==> src/rtl/tdm_demux4.sv <==
// -----------------------------------------------------------------------------
// tdm_demux4 -- four-channel time-division demultiplexer
//
// A serial stream of channel words arrives one time slot per valid cycle.
// Slot 0 of each frame is marked by in_sync. The block locks onto the first
// sync it sees, then steers each valid word into the channel register named
// by a free-running 2-bit slot counter. Each capture is reported one cycle
// later by a one-hot out_strobe pulse. frame_done pulses together with the
// slot-3 strobe.
//
// Optional feature (compile-time macro TDM_DEMUX_SYNC_CHECK_EN):
//   When this macro is defined, a sync that arrives at a slot other than 0
//   while locked sets the sticky sync_err flag. The block also realigns:
//   that word is stored as slot 0, and the next word goes to slot 1.
//   When the macro is undefined, in_sync is ignored while locked and
//   sync_err is tied to 0.
//
// Parameters
//   WIDTH       data width of in_data and of each channel output
//
// Ports
//   clk         single clock; all state updates on its rising edge
//   rst_n       asynchronous active-low reset
//   in_valid    in_data carries one time slot this cycle
//   in_sync     current valid word is slot 0 (qualified by in_valid)
//   in_data     serialized channel word
//   out_data0-3 last captured word of channels 0..3
//   out_strobe  one-hot, one-cycle pulse naming the channel just updated
//   frame_done  one-cycle pulse when slot 3 is captured
//   locked      high while the framer is in LOCKED
//   sync_err    sticky misaligned-sync flag (cleared only by reset)
// -----------------------------------------------------------------------------
module tdm_demux4 #(
  parameter int WIDTH = 4
) (
  input  logic             clk,
  input  logic             rst_n,
  input  logic             in_valid,
  input  logic             in_sync,
  input  logic [WIDTH-1:0] in_data,
  output logic [WIDTH-1:0] out_data0,
  output logic [WIDTH-1:0] out_data1,
  output logic [WIDTH-1:0] out_data2,
  output logic [WIDTH-1:0] out_data3,
  output logic [3:0]       out_strobe,
  output logic             frame_done,
  output logic             locked,
  output logic             sync_err
);

  typedef enum logic {
    HUNT   = 1'b0,
    LOCKED = 1'b1
  } state_t;

  state_t     state, state_nxt;
  logic [1:0] slot, slot_nxt;

  // Decoded capture request for the current input word.
  logic       cap_en;
  logic [1:0] cap_idx;
  logic [3:0] strobe_nxt;
  logic       frame_done_nxt;

`ifdef TDM_DEMUX_SYNC_CHECK_EN
  logic       err_set;
`endif

  // ---------------------------------------------------------------------------
  // Next-state / capture decode
  // ---------------------------------------------------------------------------
  always_comb begin
    state_nxt = state;
    slot_nxt  = slot;
    cap_en    = 1'b0;
    cap_idx   = slot;
`ifdef TDM_DEMUX_SYNC_CHECK_EN
    err_set   = 1'b0;
`endif

    unique case (state)
      HUNT: begin
        // Words without sync are dropped while hunting.
        if (in_valid && in_sync) begin
          cap_en    = 1'b1;
          cap_idx   = 2'd0;
          slot_nxt  = 2'd1;
          state_nxt = LOCKED;
        end
      end

      LOCKED: begin
        if (in_valid) begin
          cap_en = 1'b1;
`ifdef TDM_DEMUX_SYNC_CHECK_EN
          // A sync that arrives at a slot other than 0 means we lost frame
          // alignment. Treat this word as slot 0 and restart the count.
          if (in_sync && (slot != 2'd0)) begin
            err_set  = 1'b1;
            cap_idx  = 2'd0;
            slot_nxt = 2'd1;
          end else begin
            cap_idx  = slot;
            slot_nxt = slot + 2'd1;
          end
`else
          cap_idx  = slot;
          slot_nxt = slot + 2'd1;
`endif
        end
      end

      default: begin
        state_nxt = HUNT;
        slot_nxt  = 2'd0;
      end
    endcase

    strobe_nxt     = cap_en ? (4'b0001 << cap_idx) : 4'b0000;
    frame_done_nxt = cap_en && (cap_idx == 2'd3);
  end

  // ---------------------------------------------------------------------------
  // Stage boundary: control and channel registers
  // ---------------------------------------------------------------------------
  always_ff @(posedge clk or negedge rst_n) begin
    if (!rst_n) begin
      state      <= HUNT;
      slot       <= 2'd0;
      out_strobe <= 4'b0000;
      frame_done <= 1'b0;
      out_data0  <= '0;
      out_data1  <= '0;
      out_data2  <= '0;
      out_data3  <= '0;
    end else begin
      state      <= state_nxt;
      slot       <= slot_nxt;
      out_strobe <= strobe_nxt;
      frame_done <= frame_done_nxt;
      if (strobe_nxt[0]) out_data0 <= in_data;
      if (strobe_nxt[1]) out_data1 <= in_data;
      if (strobe_nxt[2]) out_data2 <= in_data;
      if (strobe_nxt[3]) out_data3 <= in_data;
    end
  end

`ifdef TDM_DEMUX_SYNC_CHECK_EN
  always_ff @(posedge clk or negedge rst_n) begin
    if (!rst_n) begin
      sync_err <= 1'b0;
    end else if (err_set) begin
      sync_err <= 1'b1;
    end
  end
`else
  assign sync_err = 1'b0;
`endif

  assign locked = (state == LOCKED);

endmodule

==> config.mk <==
export PLATFORM = ihp-sg13g2
export DESIGN_NAME = tdm_demux4
export DESIGN_NICKNAME = d
export VERILOG_FILES = /design/src/rtl/tdm_demux4.sv
export SDC_FILE = /design/constraint.sdc
export NUM_CORES = 1
export LEC_CHECK = 0
export ABC_AREA = 1
export BUFFER_PORTS_ARGS = -buffer_cell sg13g2_buf_4
export CORE_AREA = 20 20 83 86
export CTS_CLUSTER_DIAMETER = 200
export DETAILED_ROUTE_END_ITERATION = 8
export DIE_AREA = 0 0 103 106
export PLACE_DENSITY = 0.8
export RECOVER_POWER = 100
export SLEW_MARGIN = 30
export SYNTH_ARGS = -nofsm -noshare
export SYNTH_HDL_FRONTEND = slang
export SYNTH_SLANG_ARGS = --single-unit
export TNS_END_PERCENT = 10
==> constraint.sdc <==
create_clock -name clk -period 1 [get_ports clk]
set_clock_uncertainty 0.1 [all_clocks]
set_input_delay 0 -clock clk [delete_from_list [all_inputs] [get_ports clk]]
set_output_delay 0 -clock clk [all_outputs]
set_load 0.005 [all_outputs]
==> ihp-sg13g2_excerpts/config.mk <==
# Some lines of ihp-sg13g2/config.mk
# The design's config.mk overrides what is set with ?=.
export DONT_USE_CELLS += \
sg13g2_lgcp_1 \
sg13g2_sighold \
sg13g2_slgcp_1 \
sg13g2_dfrbp_2
export CORE_MARGIN ?= 17.5
export PLACE_DENSITY ?= 0.65
export MIN_ROUTING_LAYER    ?= Metal2
export MAX_ROUTING_LAYER    ?= Metal5
==> ihp-sg13g2_excerpts/tech.lef <==
# Some lines of ihp-sg13g2/lef/sg13g2_tech.lef
LAYER Metal1
  TYPE ROUTING ;
  DIRECTION HORIZONTAL ;
  PITCH 0.42 ;
  WIDTH 0.16 ;
END Metal1
LAYER Metal2
  TYPE ROUTING ;
  DIRECTION VERTICAL ;
  PITCH 0.48 ;
  WIDTH 0.20 ;
END Metal2
LAYER Metal3
  TYPE ROUTING ;
  DIRECTION HORIZONTAL ;
  PITCH 0.42 ;
  WIDTH 0.20 ;
END Metal3
LAYER Metal4
  TYPE ROUTING ;
  DIRECTION VERTICAL ;
  PITCH 0.48 ;
  WIDTH 0.20 ;
END Metal4
LAYER Metal5
  TYPE ROUTING ;
  DIRECTION HORIZONTAL ;
  PITCH 0.42 ;
  WIDTH 0.20 ;
END Metal5
# Some lines of ihp-sg13g2/lef/sg13g2_stdcell.lef
SITE CoreSite
  CLASS CORE ;
  SIZE 0.48 BY 3.78 ;
END CoreSite
==> ihp-sg13g2_excerpts/setRC.tcl <==
# Some lines of ihp-sg13g2/setRC.tcl
# Resistance in kohm and capacitance in pF, per um of wire. Final timing uses extracted values instead.
set_layer_rc -layer Metal2 -resistance 2.53519E-03 -capacitance 1.69121E-04
set_layer_rc -layer Metal3 -resistance 1.54329E-03 -capacitance 1.82832E-04
set_layer_rc -layer Metal4 -resistance 6.31424E-04 -capacitance 1.66454E-04
set_layer_rc -layer Metal5 -resistance 6.84051E-04 -capacitance 8.57431E-05
set_wire_rc -signal -resistance 2.07259E-03 -capacitance 1.73072E-04
set_wire_rc -clock -resistance 2.48603E-03 -capacitance 1.44812E-04
==> ihp-sg13g2_excerpts/cells.lib <==
/* Excerpt of the cell library that the flow read, with its values unchanged. Cells: for some kinds
   of gate, the type with the most instances after synthesis of the first run. Some cells of the
   worst setup path after layout of the first run are included. Some of that path's arcs have their
   delay table, with only the index points near the path's slews and loads. Further tables are
   examples, with their first few index points only. Other cells, attributes and tables are omitted.
   */
/* ihp-sg13g2/lib/sg13g2_stdcell_typ_1p20V_25C.lib */
library (sg13g2_stdcell_typ_1p20V_25C) {
  delay_model : table_lookup;
  capacitive_load_unit (1,pf);
  leakage_power_unit : "1pW";
  time_unit : "1ns";
  voltage_unit : "1V";
  input_threshold_pct_fall : 50;
  input_threshold_pct_rise : 50;
  nom_temperature : 25;
  nom_voltage : 1.2;
  output_threshold_pct_fall : 50;
  output_threshold_pct_rise : 50;
  slew_lower_threshold_pct_fall : 20;
  slew_lower_threshold_pct_rise : 20;
  slew_upper_threshold_pct_fall : 80;
  slew_upper_threshold_pct_rise : 80;
  operating_conditions (sg13g2_stdcell_typ_1p20V_25C) {
    process : 1;
    temperature : 25;
    voltage : 1.2;
  }
  power_lut_template (POWER_7x7ds1) {
    variable_1 : input_transition_time;
    variable_2 : total_output_net_capacitance;
  }
  lu_table_template (TIMING_DELAY_7x7ds1) {
    variable_1 : input_net_transition;
    variable_2 : total_output_net_capacitance;
  }
  power_lut_template (passive_POWER_7x1ds1) {
    variable_1 : input_transition_time;
  }
  cell (sg13g2_buf_1) {
    area : 7.2576;
    pin (X) {
      direction : "output";
      function : "A";
      max_capacitance : 0.3;
      timing () {
        related_pin : "A";
        timing_sense : positive_unate;
        timing_type : combinational;
        cell_rise (TIMING_DELAY_7x7ds1) {
          index_1 ("0.0186, 0.0966, 0.174");
          index_2 ("0.001, 0.0234, 0.039");
          values ( \
            "0.0497009, 0.115315, 0.158891", \
            "0.0829743, 0.149228, 0.192875", \
            "0.103788, 0.170779, 0.214343" \
          );
        }
      }
    }
    pin (A) {
      direction : "input";
      capacitance : 0.00226339;
      rise_capacitance : 0.00229273;
      fall_capacitance : 0.00223405;
    }
  }
  cell (sg13g2_buf_4) {
    area : 14.5152;
    pin (X) {
      direction : "output";
      function : "A";
      max_capacitance : 1.2;
      timing () {
        related_pin : "A";
        timing_sense : positive_unate;
        timing_type : combinational;
        cell_rise (TIMING_DELAY_7x7ds1) {
          index_1 ("0.0186, 0.0966");
          index_2 ("0.001, 0.0936");
          values ( \
            "0.0708627, 0.146472", \
            "0.112562, 0.189354" \
          );
        }
      }
    }
    pin (A) {
      direction : "input";
      capacitance : 0.00370215;
      rise_capacitance : 0.0038592;
      fall_capacitance : 0.00354511;
    }
  }
  cell (sg13g2_dfrbpq_1) {
    area : 48.9888;
    cell_leakage_power : 510.516;
    pin (Q) {
      direction : "output";
      function : "IQ";
      max_capacitance : 0.3;
    }
    pin (CLK) {
      direction : "input";
      capacitance : 0.00276968;
      rise_capacitance : 0.00296935;
      fall_capacitance : 0.00253673;
      internal_power () {
        rise_power (passive_POWER_7x1ds1) {
          index_1 ("0.0186, 0.0966, 0.174");
          values ( \
            "0.0110468, 0.0106605, 0.0106869" \
          );
        }
      }
    }
    pin (D) {
      direction : "input";
      capacitance : 0.00141962;
      rise_capacitance : 0.00140953;
      fall_capacitance : 0.00142972;
    }
    pin (RESET_B) {
      direction : "input";
      capacitance : 0.00508666;
      rise_capacitance : 0.00509659;
      fall_capacitance : 0.00507838;
    }
    ff (IQ,IQN) {
      clear : "RESET_B'";
      clocked_on : "CLK";
      next_state : "D";
    }
  }
  cell (sg13g2_dlygate4sd3_1) {
    area : 16.3296;
    pin (X) {
      direction : "output";
      function : "A";
      max_capacitance : 0.3;
      timing () {
        related_pin : "A";
        timing_sense : positive_unate;
        timing_type : combinational;
        cell_rise (TIMING_DELAY_7x7ds1) {
          index_1 ("0.0186, 0.0966");
          index_2 ("0.001, 0.0234, 0.039");
          values ( \
            "0.345051, 0.422955, 0.467798", \
            "0.385669, 0.463611, 0.508373" \
          );
        }
      }
    }
    pin (A) {
      direction : "input";
      capacitance : 0.00150175;
      rise_capacitance : 0.00148316;
      fall_capacitance : 0.00152035;
    }
  }
  cell (sg13g2_inv_1) {
    area : 5.4432;
    cell_leakage_power : 63.0032;
    pin (Y) {
      direction : "output";
      function : "!(A)";
      max_capacitance : 0.3;
    }
    pin (A) {
      direction : "input";
      capacitance : 0.00286745;
      rise_capacitance : 0.0029192;
      fall_capacitance : 0.00281571;
    }
  }
  cell (sg13g2_nand2_1) {
    area : 7.2576;
    cell_leakage_power : 81.2456;
    pin (Y) {
      direction : "output";
      function : "!(A*B)";
      max_capacitance : 0.3;
      timing () {
        related_pin : "B";
        timing_sense : negative_unate;
        timing_type : combinational;
        cell_rise (TIMING_DELAY_7x7ds1) {
          index_1 ("0.0186, 0.0966");
          index_2 ("0.001, 0.0234, 0.039");
          values ( \
            "0.0264791, 0.090237, 0.133536", \
            "0.0522366, 0.133473, 0.178013" \
          );
        }
      }
      internal_power () {
        related_pin : "B";
        rise_power (POWER_7x7ds1) {
          index_1 ("0.0186, 0.0966, 0.174");
          index_2 ("0.001, 0.0234");
          values ( \
            "0.00191815, 0.00206323", \
            "0.00176814, 0.00192937", \
            "0.00188254, 0.00186873" \
          );
        }
      }
    }
    pin (A) {
      direction : "input";
      capacitance : 0.00288593;
      rise_capacitance : 0.00292764;
      fall_capacitance : 0.00284422;
    }
    pin (B) {
      direction : "input";
      capacitance : 0.00297812;
      rise_capacitance : 0.00309603;
      fall_capacitance : 0.0028602;
    }
  }
  cell (sg13g2_nand2_2) {
    area : 10.8864;
    pin (Y) {
      direction : "output";
      function : "!(A*B)";
      max_capacitance : 0.6;
      timing () {
        related_pin : "B";
        timing_sense : negative_unate;
        timing_type : combinational;
        cell_rise (TIMING_DELAY_7x7ds1) {
          index_1 ("0.0966, 0.174");
          index_2 ("0.001, 0.0468");
          values ( \
            "0.0487727, 0.133504", \
            "0.0611994, 0.168046" \
          );
        }
        cell_fall (TIMING_DELAY_7x7ds1) {
          index_1 ("0.0186, 0.0966");
          index_2 ("0.001, 0.0468, 0.078");
          values ( \
            "0.0335398, 0.133185, 0.199677", \
            "0.0573555, 0.170153, 0.237361" \
          );
        }
      }
    }
    pin (A) {
      direction : "input";
      capacitance : 0.00559162;
      rise_capacitance : 0.00568422;
      fall_capacitance : 0.00549903;
    }
    pin (B) {
      direction : "input";
      capacitance : 0.00571313;
      rise_capacitance : 0.00595231;
      fall_capacitance : 0.00547395;
    }
  }
  cell (sg13g2_nand3_1) {
    area : 9.072;
    pin (Y) {
      direction : "output";
      function : "!(A*B*C)";
      max_capacitance : 0.3;
      timing () {
        related_pin : "B";
        timing_sense : negative_unate;
        timing_type : combinational;
        cell_fall (TIMING_DELAY_7x7ds1) {
          index_1 ("0.0186, 0.0966, 0.174");
          index_2 ("0.001, 0.0234");
          values ( \
            "0.0533148, 0.188643", \
            "0.0793009, 0.223065", \
            "0.0964369, 0.254611" \
          );
        }
      }
    }
    pin (A) {
      direction : "input";
      capacitance : 0.00287977;
      rise_capacitance : 0.00291574;
      fall_capacitance : 0.0028438;
    }
    pin (B) {
      direction : "input";
      capacitance : 0.00300949;
      rise_capacitance : 0.00311491;
      fall_capacitance : 0.00290407;
    }
    pin (C) {
      direction : "input";
      capacitance : 0.00297917;
      rise_capacitance : 0.00310025;
      fall_capacitance : 0.00285809;
    }
  }
}
# Cells and area after synthesis of the first run, for the excerpt's cell types
[synth_cell_usage]
columns = ["cell", "count", "area_um2"]
rows = [
  ["nand2_1", 47, 341.1],
  ["dfrbpq_1", 23, 1126.7],
  ["inv_1", 8, 43.5],
  ["nand3_1", 5, 45.4],
  ["nand2_2", 2, 21.8],
  ["buf_1", 2, 14.5],
  ["types not in the excerpt (6)", 12, 119.8],
  ["all cells", 99, 1712.8],
]

# Slew, load and delay along the final worst setup path of the first run
# Loads are pin plus wire capacitance. Wire resistance can move a delay away from a plain table lookup.
[layout_launch]
path_kind = "input to register"
port_arrival_ns = 0.0000
[layout_arcs]
columns = ["cell", "arc", "edge_in_out", "input_wire_delay_ns", "input_transition_ns", "load_cap_pF", "arc_delay_ns"]
rows = [
  ["dlygate4sd3_1", "A->X", "rise->rise", 0.0000, 0.0000, 0.0046, 0.3478],
  ["buf_4", "A->X", "rise->rise", 0.0000, 0.0400, 0.0102, 0.0898],
  ["nand2_2", "B->Y", "rise->fall", 0.0001, 0.0284, 0.0291, 0.0984],
  ["nand2_2", "B->Y", "fall->rise", 0.0003, 0.0992, 0.0303, 0.1036],
  ["buf_1", "A->X", "rise->rise", 0.0004, 0.0848, 0.0176, 0.1269],
  ["nand3_1", "B->Y", "rise->fall", 0.0001, 0.0800, 0.0043, 0.0947],
  ["nand2_1", "B->Y", "fall->rise", 0.0000, 0.0662, 0.0030, 0.0490],
]
[layout_path_end]
arrival_time_ns = 0.9112
required_time_ns = 0.9858
slack_ns = 0.0746

==> results of run 1 <==
## worst max-delay path: stages
cell and delay, ns:
dlygate4sd3_1 0.35, buf_4 0.09, nand2_2 0.10, nand2_2 0.10
buf_1 0.13, nand3_1 0.09, nand2_1 0.05
## through the flow
stage               setup WS [ns]  power [uW]  std cells  cell area (sq um)
finish                     0.0746        2820        145               2330
global placement            0.126        2610        132               2160
detailed placement         0.0768        2640        132               2160
floorplan                   0.169        2100         99               1710
global route              0.00158        2960        145               2330
CTS                        0.0517        2930        145               2330
## cell usage after synthesis (all sizes together)
library cell,number
nand2,49
o21ai,5
inv,10
nor3,2
nand3,5
dfrbpq,23
tielo,1
nand2b,1
nor2,1
buf,2
## worst min path at each step
stage,slack [ns],startpoint,end,depth (start not counted)
finish,0.19,out_data2[0]$_DFFE_PN0P_,out_data2[0]$_DFFE_PN0P_,2
global route,0.21,out_data1[1]$_DFFE_PN0P_,out_data1[1]$_DFFE_PN0P_,2
CTS,0.20,out_data1[1]$_DFFE_PN0P_,out_data1[1]$_DFFE_PN0P_,2
detailed placement,0.08,in_data[2],out_data3[2]$_DFFE_PN0P_,3
global placement,0.08,in_data[2],out_data3[2]$_DFFE_PN0P_,3
floorplan,-0.003,rst_n,frame_done$_DFF_PN0_,0
## state kept, by name, indices dropped and copies added, names as in the netlist
name / count
out_data0: 4
out_data1: 4
out_data2: 4
out_data3: 4
out_strobe: 3
slot: 2
frame_done: 1
locked: 1
## cells in the final DEF (no fill, tap or decap), drive strengths merged
cell type    count
nor2             1
inv             11
dfrbpq          23
dlygate4sd1      1
nor3             2
nand3            5
o21ai            5
dlygate4sd3      7
buf             18
tielo            1
dlygate4sd2     21
nand2           49
nand2b           1
## kinds of logic after synthesis
| group | count (synthesis) | synth area share (%) |
|---|---|---|
| compound gates | 5 | 2.65 |
| flops | 23 | 65.8 |
| other cells | 1 | 0.424 |
| buf+inv | 12 | 4.24 |
| simple gates | 58 | 26.9 |
## power breakdown
part | total, uW | internal [uW] | switching [uW]
sequential | 1820 | 1720 | 99.3
clock | 288 | 103 | 185
combinational | 710 | 400 | 309
## layer usage
metal	global-route usage [%]	vias to the layer above	wire length (microns)
Metal4	0	0	82
Metal2	12.1	360	1910
Metal5	0	-	0
Metal3	6.88	17	1310
Metal1	-	414	-
## layout make-up
cell class / count / share of cell area (%)
repair buffers: 42 / 24.6
clock inverters: 1 / 0.234
inverters: 10 / 2.49
flip-flops and latches: 23 / 48.4
tie cells: 1 / 0.312
multi-input cells: 63 / 22.0
clock buffers: 5 / 1.95
## repair_timing
| action | 4_1_cts | 5_1_grt |
|---|---|---|
| hold buffers | 7 | 0 |
| endpoints found under the hold margin | 24 | 0 |
| setup endpoints to repair | 0 | 7 |
| setup buffers | 0 | 0 |
| resized for setup | 0 | 3 |
==> results.md, run 1 <==
- Outcome: finished clean
- Total GRT Usage: about 4.5%
- Drt first pass iters: 4
- Tcrit/Tclk final: between 90% and 100%
- Post-Syn Instances: a little under 100
- Multi-input gate area: between 500 and 600 sq um
- Starting Density: 45.4%
- Synth Cell Area: roughly 0.0017 sq mm
- Unrepaired setup endpoints after global routing: false
- Reg2reg start: locked$_DFF_PN0_
- Syn avg cell area: 17.3 sq um
- # nets final: 154
- Slew Limit Fails: 0
- Clock Tree Root: buf_2
- Worst r2r dst: out_data0[0]$_DFFE_PN0P_
- I/O Pins: 31
- Die Y: between 100 and 150 microns
- Port Buf Inserts: 29
- Worst-Skew Late Latency: roughly 0.2 ns
- Critical Path Fanout Max: 6
- Number of DRC markers in iteration 0: 54
- Ant diodes: 0
- Final setup viols: 0
- Vias in the first global route: ~800
- Crit path DAT: between 0.9 and 1 ns
- R2R cell count: 5
- Ratio of cells with drive above 1 in the final layout: between 10% and 20%
- Area contributors post-synth: dfrbpq_1 66%, nand2_1 20%, nand3_1 2.6%
- Flop2flop setup slack: around 0.10 ns
- Post-DRT Antenna Nets: 0
- Total number of vias: 791
- Synth Net Count: 107
- Detailed-route DRC error count: 0
- Top cell type by total area after synthesis: dfrbpq_1
- Dpl hpwl: around 2600 microns
- Largest net degree at the start of global routing: 9
- Final hold violation count: 0
- CP startpoint: in_valid
- Routed wire length: approximately 3300 microns
- Area Overhead vs Synth: 36.0%
- Warnings, synthesis: 1
- GPL Wtd Cong: 0.504
- Yosys top cell area share: between 60% and 70%
- CTS Buffer Depth: 2
- Setup_tns: 0 ns
- Fin Hold WS: around 0.19 ns
- PwrDens: around 1200 mW/mm^2
- Avg WL per Cell: about 23 microns
- Core Box Area: around 0.0038 sq mm
- Critical path type: in2reg
- Achievable frequency: 1.08 GHz
- Clock Pin Slew Worst Setup and Hold Paths: 0.06 ns
- Max Cap Viol: 0
- Worst Hold Class: reg2reg
- DIE AREA: around 0.011 sq mm
- #FFs+latches synth: 23
- Sequential element share of the synthesized area: about two thirds
- Total congestion overflow: 0
- Worst vdd ir: between 6000 and 7000 uV
- Initial antenna violation count: 0
- CTS H-tree depth: 2
- Register area: 0.00113 sq mm
- DR vias/cell: 5.46
- Num tapcells: 0
- Slew @ Worst Pin: around 0.22 ns
- Slew margin rel.: 91.1%
- Leakage dissipation: roughly 0.11 uW
- Die X: just over 100 microns
- CTS tree: done
- Cts bufs inserted: 5
- CP required: 0.99 ns
- Fillcell total: 181
- Startpoint types: primary input
- Crit. End Element: register
- Unique masters post-synth: 12
- Rows: 16
- TritonCTS Sinks: 23
- Global-route wire length before repair: ~5200 microns
- Pins over their fanout limit: 0
- Fin crit period: just over 0.9 ns
- Core Util, Final: between 60 and 70%
- CP endpoint: out_data0[0]$_DFFE_PN0P_
No activity file was read; power rests on OpenSTA's default activity.
==> inputs of run 2 (changes only) <==
- BUFFER_PORTS_ARGS: -buffer_cell sg13g2_buf_4 -> -buffer_cell sg13g2_buf_2
- PLACE_DENSITY: 0.8 -> 0.83
==> results.md, run 2 (synthesis gave the netlist of run 1 again) <==
- Core Box Area: 0.00377 sq mm
- Crit path DAT: around 0.91 ns
- Max stage delay on crit path: 0.35 ns
- CTS H-tree depth: 2
- Routed wire length: about 3100 microns
- Die Y: 106 microns
- Total congestion overflow: 0
- Slew margin rel.: 91.5%
- Register area: about 0.0011 sq mm
- Setup_tns: 0 ns
- Starting Density: between 40% and 50%
- Total GRT Usage: under 10%
- TritonCTS Sinks: 23
- Tcrit/Tclk final: ~93%
- Die X: around 100 microns
- Max Cap Viol: 0
- I/O Pins: 31
- Crit. End Element: register
- Ant diodes: 0
- Clock Tree Root: buf_2
- Avg WL per Cell: approximately 21 microns
- DIE AREA: approximately 0.011 sq mm
- Final hold violation count: 0
- Final setup viols: 0
- Critical path type: in2reg
- CTS tree: done
- Post-route setup slack: roughly 0.071 ns
- Pre-CTS setup slack: about 0.05 ns
- Multi-input gate area: around 510 sq um
- DR vias/cell: around 5.3
- Outcome: finished clean
- Top cell family by delay on the critical path: buffers and inverters
- Drt first pass iters: 4
- Largest net degree at the start of global routing: 9
- Startpoint types: primary input
- Worst vdd ir: between 7000 and 8000 uV
- Detailed-route DRC error count: 0
- CP required: roughly 1 ns
- Slew @ Worst Pin: roughly 0.21 ns
- Worst path cell trace: dlygate4sd3_1 > buf_1 > nand2_2 > nor3_2 > buf_2 > nand2_1 > nand2_1
- Post-DRT Antenna Nets: 0
- Placed Cells: about 130
- Vias in the first global route: around 830
- Worst-Skew Late Latency: ~0.20 ns
- Cell Count, Final, Fillers Out: between 100 and 150
- Commonest non-fill, non-tap cell in the layout: nand2_1
- PwrDens: between 1000 and 1500 mW/mm^2
- GPL Wtd Cong: between 0.5 and 0.6
- Global-route wire length before repair: 5030 microns
- Dpl hpwl: between 2000 and 3000 microns
- Most frequent CP cell: nand2_1
- Rows: 16
- Slowest-stage cell, CP: dlygate4sd3_1
- Leakage dissipation: around 0.11 uW
- Critical Path Fanout Max: 4
- CP startpoint: in_valid
- Fillcell total: 224
- Port Buf Inserts: 29
- Fin crit period: 0.929 ns
- Initial antenna violation count: 0
- Hold_sp: out_data2[2]$_DFFE_PN0P_
- Ratio of cells with drive above 1 in the final layout: 15.0%
- Reg2reg start: locked$_DFF_PN0_
- Num tapcells: 0
- Buf+Inv Stages, Crit Path: 3
- CTS Buffer Depth: 2
- Area Overhead vs Synth: 25.7%
- Clock Pin Slew Worst Setup and Hold Paths: 0.06 ns
- # nets final: between 150 and 200
- Most frequent cells in the layout: 45 x nand2_1, 30 x buf_1, 22 x dfrbpq_1, 12 x buf_2, 9 x inv_1
- Cts bufs inserted: 5
- Number of DRC markers in iteration 0: 49
- Pins over their fanout limit: 0
- Slew Limit Fails: 0
- Total number of vias: ~780
- Achievable frequency: roughly 1.1 GHz
- Worst Hold Class: reg2reg
run 2: per-layer routing:
metal / wire length [microns] / global-route usage, % / up-vias
Metal1: - / - / 414
Metal2: 1610 / 10.9 / 345
Metal3: 1450 / 6.95 / 16
Metal4: 62 / 0 / 0
Metal5: 0 / 0 / -
run 2: what timing repair did:
item / CTS / global route
setup endpoints to repair: 0 / 11
setup buffers: 0 / 2
hold buffers: 7 / 0
hold endpoints to repair: 23 / 0
resized for setup: 0 / 3
run 2: stage by stage:
stage               hold WS, ns  utilization (%)  cell area (sq um)  power (uW)
floorplan              -0.00299                -               1710        2100
global route              0.213             57.1               2150        2820
detailed placement        0.102             53.1               2000        2480
finish                    0.192             57.1               2150        2660
global placement          0.102             53.1               2000        2450
CTS                       0.196             57.5               2170        2760
run 2: tightest hold or removal path, stage by stage (launching register included):
cell and delay, ns:
dfrbpq_1 0.19, nand2_1 0.04, nand2_1 0.04
run 2: cell type report:
type	count	share of cell area, %
inverters	10	2.70
flip-flops and latches	23	52.4
multi-input cells	63	23.8
clock inverters	1	0.253
clock buffers	5	2.11
repair buffers	44	18.4
tie cells	1	0.337
run 2: worst paths after layout:
kind | end | slack (ns) | depth (start not counted)
worst max-delay path | out_data2[2]$_DFFE_PN0P_ | 0.07 | 7
worst min-delay path | out_data2[2]$_DFFE_PN0P_ | 0.19 | 2
worst max register to register | out_data2[2]$_DFFE_PN0P_ | 0.08 | 5
worst min register to register | out_data2[2]$_DFFE_PN0P_ | 0.19 | 2
max in group asynchronous | frame_done$_DFF_PN0_ | 0.14 | 3
min in group asynchronous | out_data1[0]$_DFFE_PN0P_ | 0.37 | 2
run 2: power breakdown:
part           internal, uW  switching, uW
Combinational           249            301
Sequential             1720            112
Clock                   103            179
==> inputs of run 3 (changes only) <==
- PLACE_DENSITY: 0.83 -> 0.68
==> results.md, run 3 (synthesis gave the netlist of run 1 again) <==
- DR vias/cell: 5.12
- DIE AREA: between 0.01 and 0.015 sq mm
- Clock Pin Slew Worst Setup and Hold Paths: 0.07 ns
- CTS tree: done
- Most frequent cells in the layout: 46 x nand2_1, 29 x buf_1, 23 x dfrbpq_1, 11 x buf_2, 10 x inv_1
- Starting Density: 45.4%
- Routed length on Metal3: between 1000 and 1500 microns
- CTS H-tree depth: 2
- Core Box Area: roughly 0.0038 sq mm
- Ratio of cells with drive above 1 in the final layout: 12.4%
- Routed wire length: around 3200 microns
- Routed wl Metal4: 0 microns
- GPL Wtd Cong: around 0.5
- Unrepaired setup endpoints after global routing: false
- Port Buf Inserts: 29
- Crit path DAT: just over 0.9 ns
- Worst path cell trace: dlygate4sd3_1 > buf_2 > nand2_1 > dlygate4sd3_1 > nand2b_1
- Sequential Power Share: between 60 and 70%
- Final hold violation count: 0
- Area Overhead vs Synth: 24.4%
- Fin crit period: between 0.9 and 1 ns
- # nets final: 154
- Num tapcells: 0
- Number of DRC markers in iteration 0: 40
- Detailed-route DRC error count: 0
- Startpoint types: primary input
- Combinational Power Share: just over 20%
- Buf+Inv Stages, Crit Path: 3
- Most frequent CP cell: dlygate4sd3_1
- Rows: 16
- Global-route wire length before repair: approximately 5000 microns
- Slowest-stage cell, CP: dlygate4sd3_1
- Total GRT Usage: under 10%
- Leakage dissipation: ~0.11 uW
- I/O Pins: 31
- Cell Count, Final, Fillers Out: approximately 150
- Largest net degree at the start of global routing: 9
- Avg WL per Cell: roughly 22 microns
- Pins over their fanout limit: 0
- Cts bufs inserted: 5
- R2R cell count: 5
- Setup_tns: 0 ns
- Total number of vias: between 700 and 800
- Initial antenna violation count: 0
- Critical Path Fanout Max: 2
- Max stage delay on crit path: 0.39 ns
- Commonest non-fill, non-tap cell in the layout: nand2_1
- Vias in the first global route: just under 800
- Post-CTS setup buffers: 0
- Top cell family by delay on the critical path: buffers and inverters
- Slew @ Worst Pin: between 0.2 and 0.25 ns
- Outcome: finished clean
- Slew margin rel.: between 90% and 100%
- Die Y: ~110 microns
- Dpl hpwl: approximately 2500 microns
- Tcrit/Tclk final: between 90% and 100%
- CTS Buffer Depth: 2
- Max Cap Viol: 0
- TritonCTS Sinks: 23
- Achievable frequency: approximately 1.1 GHz
- Total congestion overflow: 0
- Ant diodes: 0
- Worst Hold Class: in2async
- CP required: roughly 0.99 ns
- Crit. End Element: register
- Psw: roughly 590 uW
- Critical path type: in2reg
- Slew Limit Fails: 0
- Worst-Skew Late Latency: 0.20 ns
- WL Metal2: about 1800 microns
- Levels on crit path: 5
- Placed Cells: about 130
- Final setup viols: 0
- PwrDens: ~1200 mW/mm^2
- Sw frac: around 22%
- Clock power frac: 10.9%
- Internal Pwr Total: just over 2000 uW
- Worst vdd ir: ~12000 uV
- Core Util, Final: 56.4%
- Clock Tree Root: buf_2
- Die X: roughly 100 microns
- Post-DRT Antenna Nets: 0
- Drt first pass iters: 4
run 3: cell count changes in the layout (fill, tap and decap cells not counted), sizes merged:
cell	previous run	this run
buf	42	40
run 3: what timing repair did:
action,in CTS,in global routing
hold buffers,7,0
endpoints found under the setup margin,0,1
hold endpoints to repair,19,0
resized for setup,0,1
run 3: worst paths after layout:
path / from / slack, ns / end
min in group clk: out_data2[2]$_DFFE_PN0P_ / 0.19 / out_data2[2]$_DFFE_PN0P_
setup / recovery: in_valid / 0.06 / locked$_DFF_PN0_
hold / removal: rst_n / 0.11 / out_data3[0]$_DFFE_PN0P_
max in group asynchronous: rst_n / 0.63 / out_strobe[2]$_DFF_PN0_
hold reg to reg: out_data2[2]$_DFFE_PN0P_ / 0.19 / out_data2[2]$_DFFE_PN0P_
setup reg to reg: slot[0]$_DFFE_PN0P_ / 0.09 / out_data1[2]$_DFFE_PN0P_
run 3: power by group through the flow:
stage               clock [uW]  sequential, uW  combinational, uW
floorplan                    0            1850                244
global placement             0            1850                594
detailed placement           0            1860                608
CTS                        297            1840                628
global route               329            1860                633
finish                     289            1830                536
run 3: stage by stage:
stage | total power, uW | setup slack (ns) | hold slack, ns | instance area, sq um
global placement | 2450 | 0.123 | 0.100 | 2000
global route | 2820 | 0.0172 | 0.120 | 2130
floorplan | 2100 | 0.169 | -0.00299 | 1710
CTS | 2760 | 0.0714 | 0.0918 | 2170
detailed placement | 2470 | 0.115 | 0.104 | 2000
finish | 2650 | 0.0590 | 0.108 | 2130
run 3: routing by layer:
| layer | part of all wire [%] | global-route usage, % |
|---|---|---|
| Metal3 | 42 | 6.95 |
| Metal2 | 58 | 11.4 |
| Metal4 | 0 | 0 |
| Metal5 | 0 | 0 |
run 3: cell type report:
class                      instances  area [sq um]
clock buffer                       5          45.4
inverter                          10          56.2
timing repair buffer              42           379
tie                                1          7.26
multi-input combinational         63           510
clock inverter                     1          5.44
fill                             230          1640
sequential                        23          1130
